$ cat config.mk
export PLATFORM = ihp-sg13g2
export DESIGN_NAME = gate_reduce_unit_flat
export DESIGN_NICKNAME = d
export VERILOG_FILES = /design/src/rtl/gate_reduce_pkg.sv /design/src/rtl/gate_reduce_unit_if.sv /design/src/rtl/gate_op_combine.sv /design/src/rtl/gate_reduce_unit.sv /design/src/flat_wrapper.sv
export SDC_FILE = /design/constraint.sdc
export NUM_CORES = 1
export LEC_CHECK = 0
export BUFFER_PORTS_ARGS = -buffer_cell sg13g2_buf_2
export CORE_ASPECT_RATIO = 0.75
export CORE_UTILIZATION = 25
export CTS_CLUSTER_SIZE = 8
export DETAILED_ROUTE_END_ITERATION = 6
export PLACE_DENSITY = 0.44
export SLEW_MARGIN = 5
export SYNTH_ARGS = -nofsm -noshare
export SYNTH_HDL_FRONTEND = slang
export SYNTH_HIERARCHICAL = 1
export SYNTH_SLANG_ARGS = --single-unit
$ cat constraint.sdc
create_clock -name clk -period 0.9 [get_ports clk]
set_input_delay 0.045 -clock clk [delete_from_list [all_inputs] [get_ports clk]]
set_output_delay 0.045 -clock clk [all_outputs]
set_load 0.02 [all_outputs]
$ cat src/rtl/gate_reduce_pkg.sv
// Shared constants for the bitwise frame-reduction unit.
//   OP_*  : 2-bit reduction op encoding presented on the op input.
//   ST_*  : FSM state encoding for gate_reduce_unit.
package gate_reduce_pkg;

    localparam logic [1:0] OP_AND  = 2'b00;
    localparam logic [1:0] OP_OR   = 2'b01;
    localparam logic [1:0] OP_XOR  = 2'b10;
    localparam logic [1:0] OP_NAND = 2'b11;

    localparam logic [1:0] ST_IDLE  = 2'd0;
    localparam logic [1:0] ST_ACCUM = 2'd1;
    localparam logic [1:0] ST_DONE  = 2'd2;

endpackage

$ cat src/rtl/gate_reduce_unit_if.sv
// Handshake bundle between a word producer/result consumer and gate_reduce_unit.
//   master : drives op, len, in_valid, in_data, in_last, out_ready;
//            observes in_ready, out_valid, out_data, out_count, busy.
//   slave  : the reduction unit (directions mirrored).
interface gate_reduce_unit_if #(
    parameter int WIDTH = 8,
    parameter int LEN_W = 5
) ();

    logic [1:0]       op;
    logic [LEN_W-1:0] len;
    logic             in_valid;
    logic             in_ready;
    logic [WIDTH-1:0] in_data;
    logic             in_last;
    logic             out_valid;
    logic             out_ready;
    logic [WIDTH-1:0] out_data;
    logic [LEN_W-1:0] out_count;
    logic             busy;

    modport master (
        output op, len, in_valid, in_data, in_last, out_ready,
        input  in_ready, out_valid, out_data, out_count, busy
    );

    modport slave (
        input  op, len, in_valid, in_data, in_last, out_ready,
        output in_ready, out_valid, out_data, out_count, busy
    );

endinterface

$ cat src/rtl/gate_op_combine.sv
// Combinational bitwise combine of two words.
//   op_i : reduction op; NAND combines as AND (inversion is applied by the parent
//          only once, on the final result)
//   a_i  : running accumulator
//   b_i  : incoming word
//   y_o  : a_i OP b_i
module gate_op_combine
    import gate_reduce_pkg::*;
#(
    parameter int WIDTH = 8
) (
    input  logic [1:0]       op_i,
    input  logic [WIDTH-1:0] a_i,
    input  logic [WIDTH-1:0] b_i,
    output logic [WIDTH-1:0] y_o
);

    always_comb begin
        y_o = a_i & b_i;
        case (op_i)
            OP_OR:   y_o = a_i | b_i;
            OP_XOR:  y_o = a_i ^ b_i;
            default: y_o = a_i & b_i;
        endcase
    end

endmodule

$ cat src/rtl/gate_reduce_unit.sv
// Streaming bitwise reduction of a frame of 1..MAX_LEN words.
//   clk   : rising-edge clock
//   reset : asynchronous, active-high; discards any partial frame
//   bus   : slave side of gate_reduce_unit_if
//           in_*  : word stream (valid/ready), in_last ends a frame early
//           op/len: sampled on the first beat of each frame
//           out_* : one result per frame (valid/ready), out_count = words reduced
//           busy  : frame in progress or result pending
module gate_reduce_unit
    import gate_reduce_pkg::*;
#(
    parameter int WIDTH   = 8,
    parameter int MAX_LEN = 16,
    parameter int LEN_W   = $clog2(MAX_LEN + 1)
) (
    input  logic clk,
    input  logic reset,
    gate_reduce_unit_if.slave bus
);

    localparam logic [LEN_W-1:0] MAX_LEN_C = LEN_W'(MAX_LEN);
    localparam logic [LEN_W-1:0] ONE_C     = LEN_W'(1);

    // len==0 is treated as a single-word frame; oversize lengths clamp to MAX_LEN
    // so cnt can never exceed MAX_LEN.
    function automatic logic [LEN_W-1:0] eff_len(input logic [LEN_W-1:0] l);
        logic [LEN_W-1:0] r;
        if (l == '0)
            r = ONE_C;
        else if (l > MAX_LEN_C)
            r = MAX_LEN_C;
        else
            r = l;
        return r;
    endfunction

    logic [1:0]       state_q, state_d;
    logic [WIDTH-1:0] acc_q,   acc_d;
    logic [LEN_W-1:0] cnt_q,   cnt_d;
    logic [LEN_W-1:0] len_q,   len_d;
    logic [1:0]       op_q,    op_d;

    logic [WIDTH-1:0] comb_w;
    logic [LEN_W-1:0] cnt_inc;
    logic [LEN_W-1:0] len_eff;
    logic             beat;

    assign beat    = bus.in_valid && bus.in_ready;
    assign cnt_inc = cnt_q + ONE_C;
    assign len_eff = eff_len(bus.len);

    gate_op_combine #(
        .WIDTH (WIDTH)
    ) u_combine (
        .op_i (op_q),
        .a_i  (acc_q),
        .b_i  (bus.in_data),
        .y_o  (comb_w)
    );

    always_comb begin
        state_d = state_q;
        acc_d   = acc_q;
        cnt_d   = cnt_q;
        len_d   = len_q;
        op_d    = op_q;
        case (state_q)
            ST_IDLE: begin
                if (beat) begin
                    acc_d = bus.in_data;
                    cnt_d = ONE_C;
                    op_d  = bus.op;
                    len_d = len_eff;
                    if ((len_eff == ONE_C) || bus.in_last)
                        state_d = ST_DONE;
                    else
                        state_d = ST_ACCUM;
                end
            end
            ST_ACCUM: begin
                if (beat) begin
                    acc_d = comb_w;
                    cnt_d = cnt_inc;
                    if ((cnt_inc == len_q) || bus.in_last)
                        state_d = ST_DONE;
                end
            end
            ST_DONE: begin
                if (bus.out_ready)
                    state_d = ST_IDLE;
            end
            default: state_d = ST_IDLE;
        endcase
    end

    always_ff @(posedge clk or posedge reset) begin
        if (reset) begin
            state_q <= ST_IDLE;
            acc_q   <= '0;
            cnt_q   <= '0;
            len_q   <= '0;
            op_q    <= OP_AND;
        end else begin
            state_q <= state_d;
            acc_q   <= acc_d;
            cnt_q   <= cnt_d;
            len_q   <= len_d;
            op_q    <= op_d;
        end
    end

    // Outputs decode straight from registers; nothing is accepted while a
    // result waits, so the result is held stable under back-pressure.
    assign bus.in_ready  = (state_q != ST_DONE);
    assign bus.out_valid = (state_q == ST_DONE);
    assign bus.busy      = (state_q != ST_IDLE);
    assign bus.out_data  = (op_q == OP_NAND) ? ~acc_q : acc_q;
    assign bus.out_count = cnt_q;

endmodule

$ cat src/flat_wrapper.sv
// flat-port wrapper written by rule: the top's interface ports become plain ports
module gate_reduce_unit_flat import gate_reduce_pkg::*;
#(
    parameter int WIDTH   = 8,
    parameter int MAX_LEN = 16,
    parameter int LEN_W   = $clog2(MAX_LEN + 1)
)
  (clk, reset, bus_op, bus_len, bus_in_valid, bus_in_data, bus_in_last, bus_out_ready, bus_in_ready, bus_out_valid, bus_out_data, bus_out_count, bus_busy);
  gate_reduce_unit_if #(.WIDTH(WIDTH), .LEN_W(LEN_W)) bus_i ();
  input  logic clk;
  input  logic reset;
  input wire logic [$bits(bus_i.op)-1:0] bus_op;
  input wire logic [$bits(bus_i.len)-1:0] bus_len;
  input wire logic [$bits(bus_i.in_valid)-1:0] bus_in_valid;
  input wire logic [$bits(bus_i.in_data)-1:0] bus_in_data;
  input wire logic [$bits(bus_i.in_last)-1:0] bus_in_last;
  input wire logic [$bits(bus_i.out_ready)-1:0] bus_out_ready;
  output wire logic [$bits(bus_i.in_ready)-1:0] bus_in_ready;
  output wire logic [$bits(bus_i.out_valid)-1:0] bus_out_valid;
  output wire logic [$bits(bus_i.out_data)-1:0] bus_out_data;
  output wire logic [$bits(bus_i.out_count)-1:0] bus_out_count;
  output wire logic [$bits(bus_i.busy)-1:0] bus_busy;
  assign bus_i.op = bus_op;
  assign bus_i.len = bus_len;
  assign bus_i.in_valid = bus_in_valid;
  assign bus_i.in_data = bus_in_data;
  assign bus_i.in_last = bus_in_last;
  assign bus_i.out_ready = bus_out_ready;
  assign bus_in_ready = bus_i.in_ready;
  assign bus_out_valid = bus_i.out_valid;
  assign bus_out_data = bus_i.out_data;
  assign bus_out_count = bus_i.out_count;
  assign bus_busy = bus_i.busy;
  gate_reduce_unit #(.WIDTH(WIDTH), .MAX_LEN(MAX_LEN), .LEN_W(LEN_W)) u_core (.clk(clk), .reset(reset), .bus(bus_i));
endmodule
# Word-level counts from Yosys, hierarchy flattened
# Cells that the tools add are included.
classes:
  add_sub_neg: 1
  n_lt_le_gt_ge: 1
  eq_ne: 12
  n_reduce_logical: 10
  bitwise_logic: 4
  mux: 16
op_table:
  columns: ["operator", "n"]
  rows:
  - ["case mux 8 bit (2 select lines)", 2]
  - ["two-way mux 8 bit", 3]
  - ["two-way mux 5 bit", 4]
  - ["two-way mux 2 bit", 5]
  - ["case mux 5 bit (2 select lines)", 1]
  - ["bitwise AND 8 bit", 1]
  - ["inverter 8 bit", 1]
  - ["bitwise OR 8 bit", 1]
  - ["XOR 8 bit", 1]
  - ["equality test 2 bit, second input constant", 3]
  - ["!= test 2 x 1 -> 1 bit, second input constant", 3]
  - ["case mux 2 bit (3 select lines)", 1]
  - ["adder 5 x 1 -> 5 bit, second input constant", 1]
  - ["equality test 5 x 1 -> 1 bit, second input constant", 1]
  - ["equality test 5 bit", 1]
  - ["> comparator 5 bit, second input constant", 1]
  - ["zero test 5 bit", 1]
  - ["equality test 2 x 1 -> 1 bit, second input constant", 2]
  - ["!= test 2 bit, second input constant", 2]
  - ["AND reduction 4 bit", 1]
  - ["nonzero test 2 bit", 2]
  - ["AND reduction 3 bit", 1]
  - ["zero test 2 bit", 1]
  - ["logical OR 1 bit", 2]
  - ["2 further kinds", 2]
word_totals:
  out_inout_bits: 16
  regBits: 22

# Depth between registers and ports, before layout
depth:
  depth_word: 8
  mapped_depth: 6
  depth_no_buf: 6

# Modules after synthesis
# The synthesis kept the hierarchy.
by_module_without_submodules:
  columns: ["mod", "n_inst", "cells_each", "seq_area_each_um2", "area_per_inst_um2"]
  rows:
  - ["gate_reduce_unit", 1, 138, 1077.8, 2238.9]
  - ["gate_op_combine", 1, 34, 0.0, 304.8]

# Least setup slack after synthesis
# Ideal clock, no wire load.
synth_timing:
  path_type: "flip-flop to flip-flop"
  from: "reg u_core.cnt_q[0] (netlist: u_core/bus.out_count[0])"
  to: "reg u_core.state_q[1]"
  arrival_time_ns: 0.897
  n_path_buf: 1
  required_ns: 0.783
  setup_ns: 0.117
  period_less_slack_ns: 1.015
  slack_ns: -0.115
  stages_incl_launch_ff: 7
  path_cell_list: "dfrbpq_1 nand3_1 buf_4 nor3_2 nor3_1 a221oi_1 a21o_1"
synth_between:
  elab_chain_len: 5
synth_lines:
  columns: ["item", "line", "source"]
  rows:
  - ["from (decl)", "gate_reduce_unit.sv:39", "logic [LEN_W-1:0] cnt_q, cnt_d;"]
  - ["from (signal assigned)", "gate_reduce_unit.sv:106", "cnt_q <= cnt_d;"]
  - ["adder 5 x 1 -> 5 bit", "gate_reduce_unit.sv:49", "assign cnt_inc = cnt_q + ONE_C;"]
  - ["equality test 5 bit", "gate_reduce_unit.sv:84", "if ((cnt_inc == len_q) || bus.in_last)"]
  - ["logical OR 1 bit", "gate_reduce_unit.sv:84", null]
  - ["!= test 2 x 1 -> 1 bit (no source line)", null, null]
  - ["AND reduction 4 bit (no source line)", null, null]
  - ["to (signal assigned)", "gate_reduce_unit.sv:104", "state_q <= state_d;"]
  - ["to (decl)", "gate_reduce_unit.sv:37", "logic [1:0] state_q, state_d;"]
# Every way passes these cells.
# A chain may end at the register's enable or synchronous reset.

# Final worst setup path
layout_timing:
  from: "reg u_core.len_q[2]"
  to: "reg u_core.state_q[1]"
layout_between:
  elab_chain_len: 4
layout_lines:
  columns: ["item", "line", "source"]
  rows:
  - ["from (decl)", "gate_reduce_unit.sv:40", "logic [LEN_W-1:0] len_q, len_d;"]
  - ["from (signal assigned)", "gate_reduce_unit.sv:107", "len_q <= len_d;"]
  - ["equality test 5 bit", "gate_reduce_unit.sv:84", null]
  - ["logical OR 1 bit", "gate_reduce_unit.sv:84", null]
  - ["!= test 2 x 1 -> 1 bit (no source line)", null, null]
  - ["AND reduction 4 bit (no source line)", null, null]
# Every way passes these cells.

==> run summary <==
Worst path max stage delay - 0.20 ns
CTS HTree Levels - 2
Worst-path clk slew - 0.05 ns
Final Hold Fails - 0
Post-Syn Area - 2540 um^2
routability-driven placement congestion ratio - 0.484
Leak - 396 nW
Die Area - 18500 um^2
vias in the first global route - 1471
first-pass GRT wire length - 8.83 mm
status - finished, violations left
crit start category - register
crit path max fanout - 3
hold slack - 0.0381 ns
DR pass1 iterations - 4
pwr/cell area - 1510 nW/um^2
share of layout cells above drive strength 1 - 0.342
Metal4 routed WL - 46 um
Vias/cell - 5.42
GRT Total Usage - 0.0422
CTS Buf Count - 5
reg-to-reg slack, setup - -0.18 ns
pin count of the biggest net entering global routing - 9
Worst Slack Setup Final - -0.175 ns
Tcrit/Tclk final - 1.19
commonest non-fill, non-tap cell in the layout - buf_2
syn_nets - 192
Max VDD drop - 0.0145 V
DRC Markers - 0
Post-Place Cells - 238
I/O pin total - 36
DRT Wirelength - 5.68 mm
Routed Antenna Nets - 0
WL Metal2 - 2.94 mm
row cnt - 22
Post-DP HPWL - 4.40 mm
worst skew pair latency - 0.19 ns
Layout Nets - 276
Final Non-Filler Cells - 257
cts hold-fix bufs - 0
initial antenna violation count - 0
antenna diode count - 0
cells along the critical path - xor2_1, and4_1, nor4_2, a221oi_1, a21o_1
Die Ht - 122 um
sequential area share after synthesis - 0.424
worst min path class - in2reg
Area Growth Syn to Fin - 39.4%
CTS Buffer Depth - 2
Period minus WS final - 1.08 ns
actual slew at the worst max-slew pin - 0.249 ns
slowest CP cell - dfrbpq_1
Initial Util - 0.263
fmax - 930 MHz
RSZ-0062 raised after global routing - yes
failing checks - setup timing
Layout Skew - 0.00388 ns
Synth cell types - 29
Synth Instances - 172
total grt overflow - 0
Warnings, synthesis - 5
Die W - 151 um
maxcap violations - 0
FF+latch count, synth - 22
CP Capture Type - register
core box area - 9660 um^2
Filler cells - 654
vias - 1392
root buffer cell - buf_4
overall power - 5.37 mW
CP Data Arrival Time - 1.15 ns
Sink Count - 22
endpoints failing setup - 4
most frequent cells in the layout - 44 x buf_2, 29 x buf_1, 24 x o21ai_1
DR WL/cell - 22.1 um
max-fanout violation count - 0
Well Taps - 0
CTS tree - done
worst setup path class - reg2reg
Metal3 wire length - 2.69 mm
post-synthesis average cell area - 14.8 um^2
DRT iter0 DRCs - 42
WP data required - 0.98 ns
worst slew margin relative to its limit - 0.901
final max-slew violation count - 0
number of port buffers - 35
## final cells by class
cell class                      count  area [um^2]  share of cell area
Multi-Input combinational cell    135         1460               0.413
Sequential cell                    22         1090               0.307
Timing Repair Buffer               84          858               0.242
Inverter                            8         43.5              0.0123
Clock inverter                      2         10.9             0.00307
Clock buffer                        6         79.8              0.0225
## Yosys cell counts, drive strengths merged
master  number  share of area
a21o         4          0.020
and2         9          0.032
nor3         4          0.017
nand2       21          0.060
buf          7          0.023
xnor2       10          0.057
or2         11          0.039
nand2b       3          0.013
and4         1         0.0057
a221oi       2          0.011
nor2         6          0.019
nand3b       2          0.010
or4          2          0.012
dfrbpq      22           0.42
inv          8          0.017
nand3        3          0.011
a22oi        1         0.0043
mux2         5          0.036
o21ai       24          0.086
xor2         2          0.011
nor4         3          0.013
or3          1         0.0050
a21oi       19          0.068
nor2b        2         0.0071
## worst max-delay path: cells and delay by family (launching register included)
family           cells  cell delay [ns]
flip-flops           1             0.20
XOR/XNOR             1             0.19
AND/OR/NAND/NOR      2             0.25
AO/OA/AOI/OAI        2             0.33
## routing by layer
layer	vias up	GRT usage	share of wire
Metal1	775	-	-
Metal2	607	0.0971	0.52
Metal3	10	0.0749	0.47
Metal4	0	0	0.0081
Metal5	-	0	0
## repair_timing
item	CTS	global route
pin swaps	9	15
endpoints found under the hold margin	0	0
setup endpoints to repair	19	25
resized for setup	10	25
setup buffers	5	6
## report_power, final
group | total (mW) | switching, mW | internal [mW]
combinational | 2.77 | 1.36 | 1.41
clock | 0.455 | 0.230 | 0.224
sequential | 2.15 | 0.242 | 1.90
total | 5.37 | 1.83 | 3.54
## through the flow
| step | instance area (um^2) | setup TNS [ns] | util | setup slack, ns |
|---|---|---|---|---|
| 3_5_place_dp | 3140 | -1.27 | 0.325 | -0.152 |
| 5_1_grt | 3550 | -1.04 | 0.367 | -0.227 |
| 4_1_cts | 3360 | -0.305 | 0.347 | -0.142 |
| 2_1_floorplan | 2550 | -0.0647 | - | -0.0405 |
| 6_report | 3550 | -0.358 | 0.367 | -0.175 |
| 3_3_place_gp | 3140 | -1.17 | 0.325 | -0.156 |
## flip-flops by register name (all words and copies together), names as in the netlist
name	flops
u_core/acc_q	8
u_core/bus.out_count	5
u_core/len_q	5
u_core/op_q	2
u_core/state_q	2
## cell families after synthesis
| kind of cell | count (synthesis) | synth area share |
|---|---|---|
| simple gates | 68 | 0.243 |
| compound gates | 50 | 0.189 |
| flops | 22 | 0.424 |
| buf+inv | 15 | 0.0399 |
| xor+xnor | 12 | 0.0685 |
| mux | 5 | 0.0357 |
## worst paths after layout
| path | from | to | depth (start not counted) |
|---|---|---|---|
| worst max-delay path | u_core/len_q[2] | u_core/state_q[1] | 5 |
| worst min-delay path | bus_len[1] | u_core/len_q[1] | 3 |
| max in group asynchronous | reset | u_core/acc_q[2] | 3 |
| worst min register to register | u_core/acc_q[0] | u_core/acc_q[0] | 2 |
| worst max register to register | u_core/len_q[2] | u_core/state_q[1] | 5 |
| min in group asynchronous | reset | u_core/op_q[0] | 2 |
No activity file was read; power rests on OpenSTA's default activity.
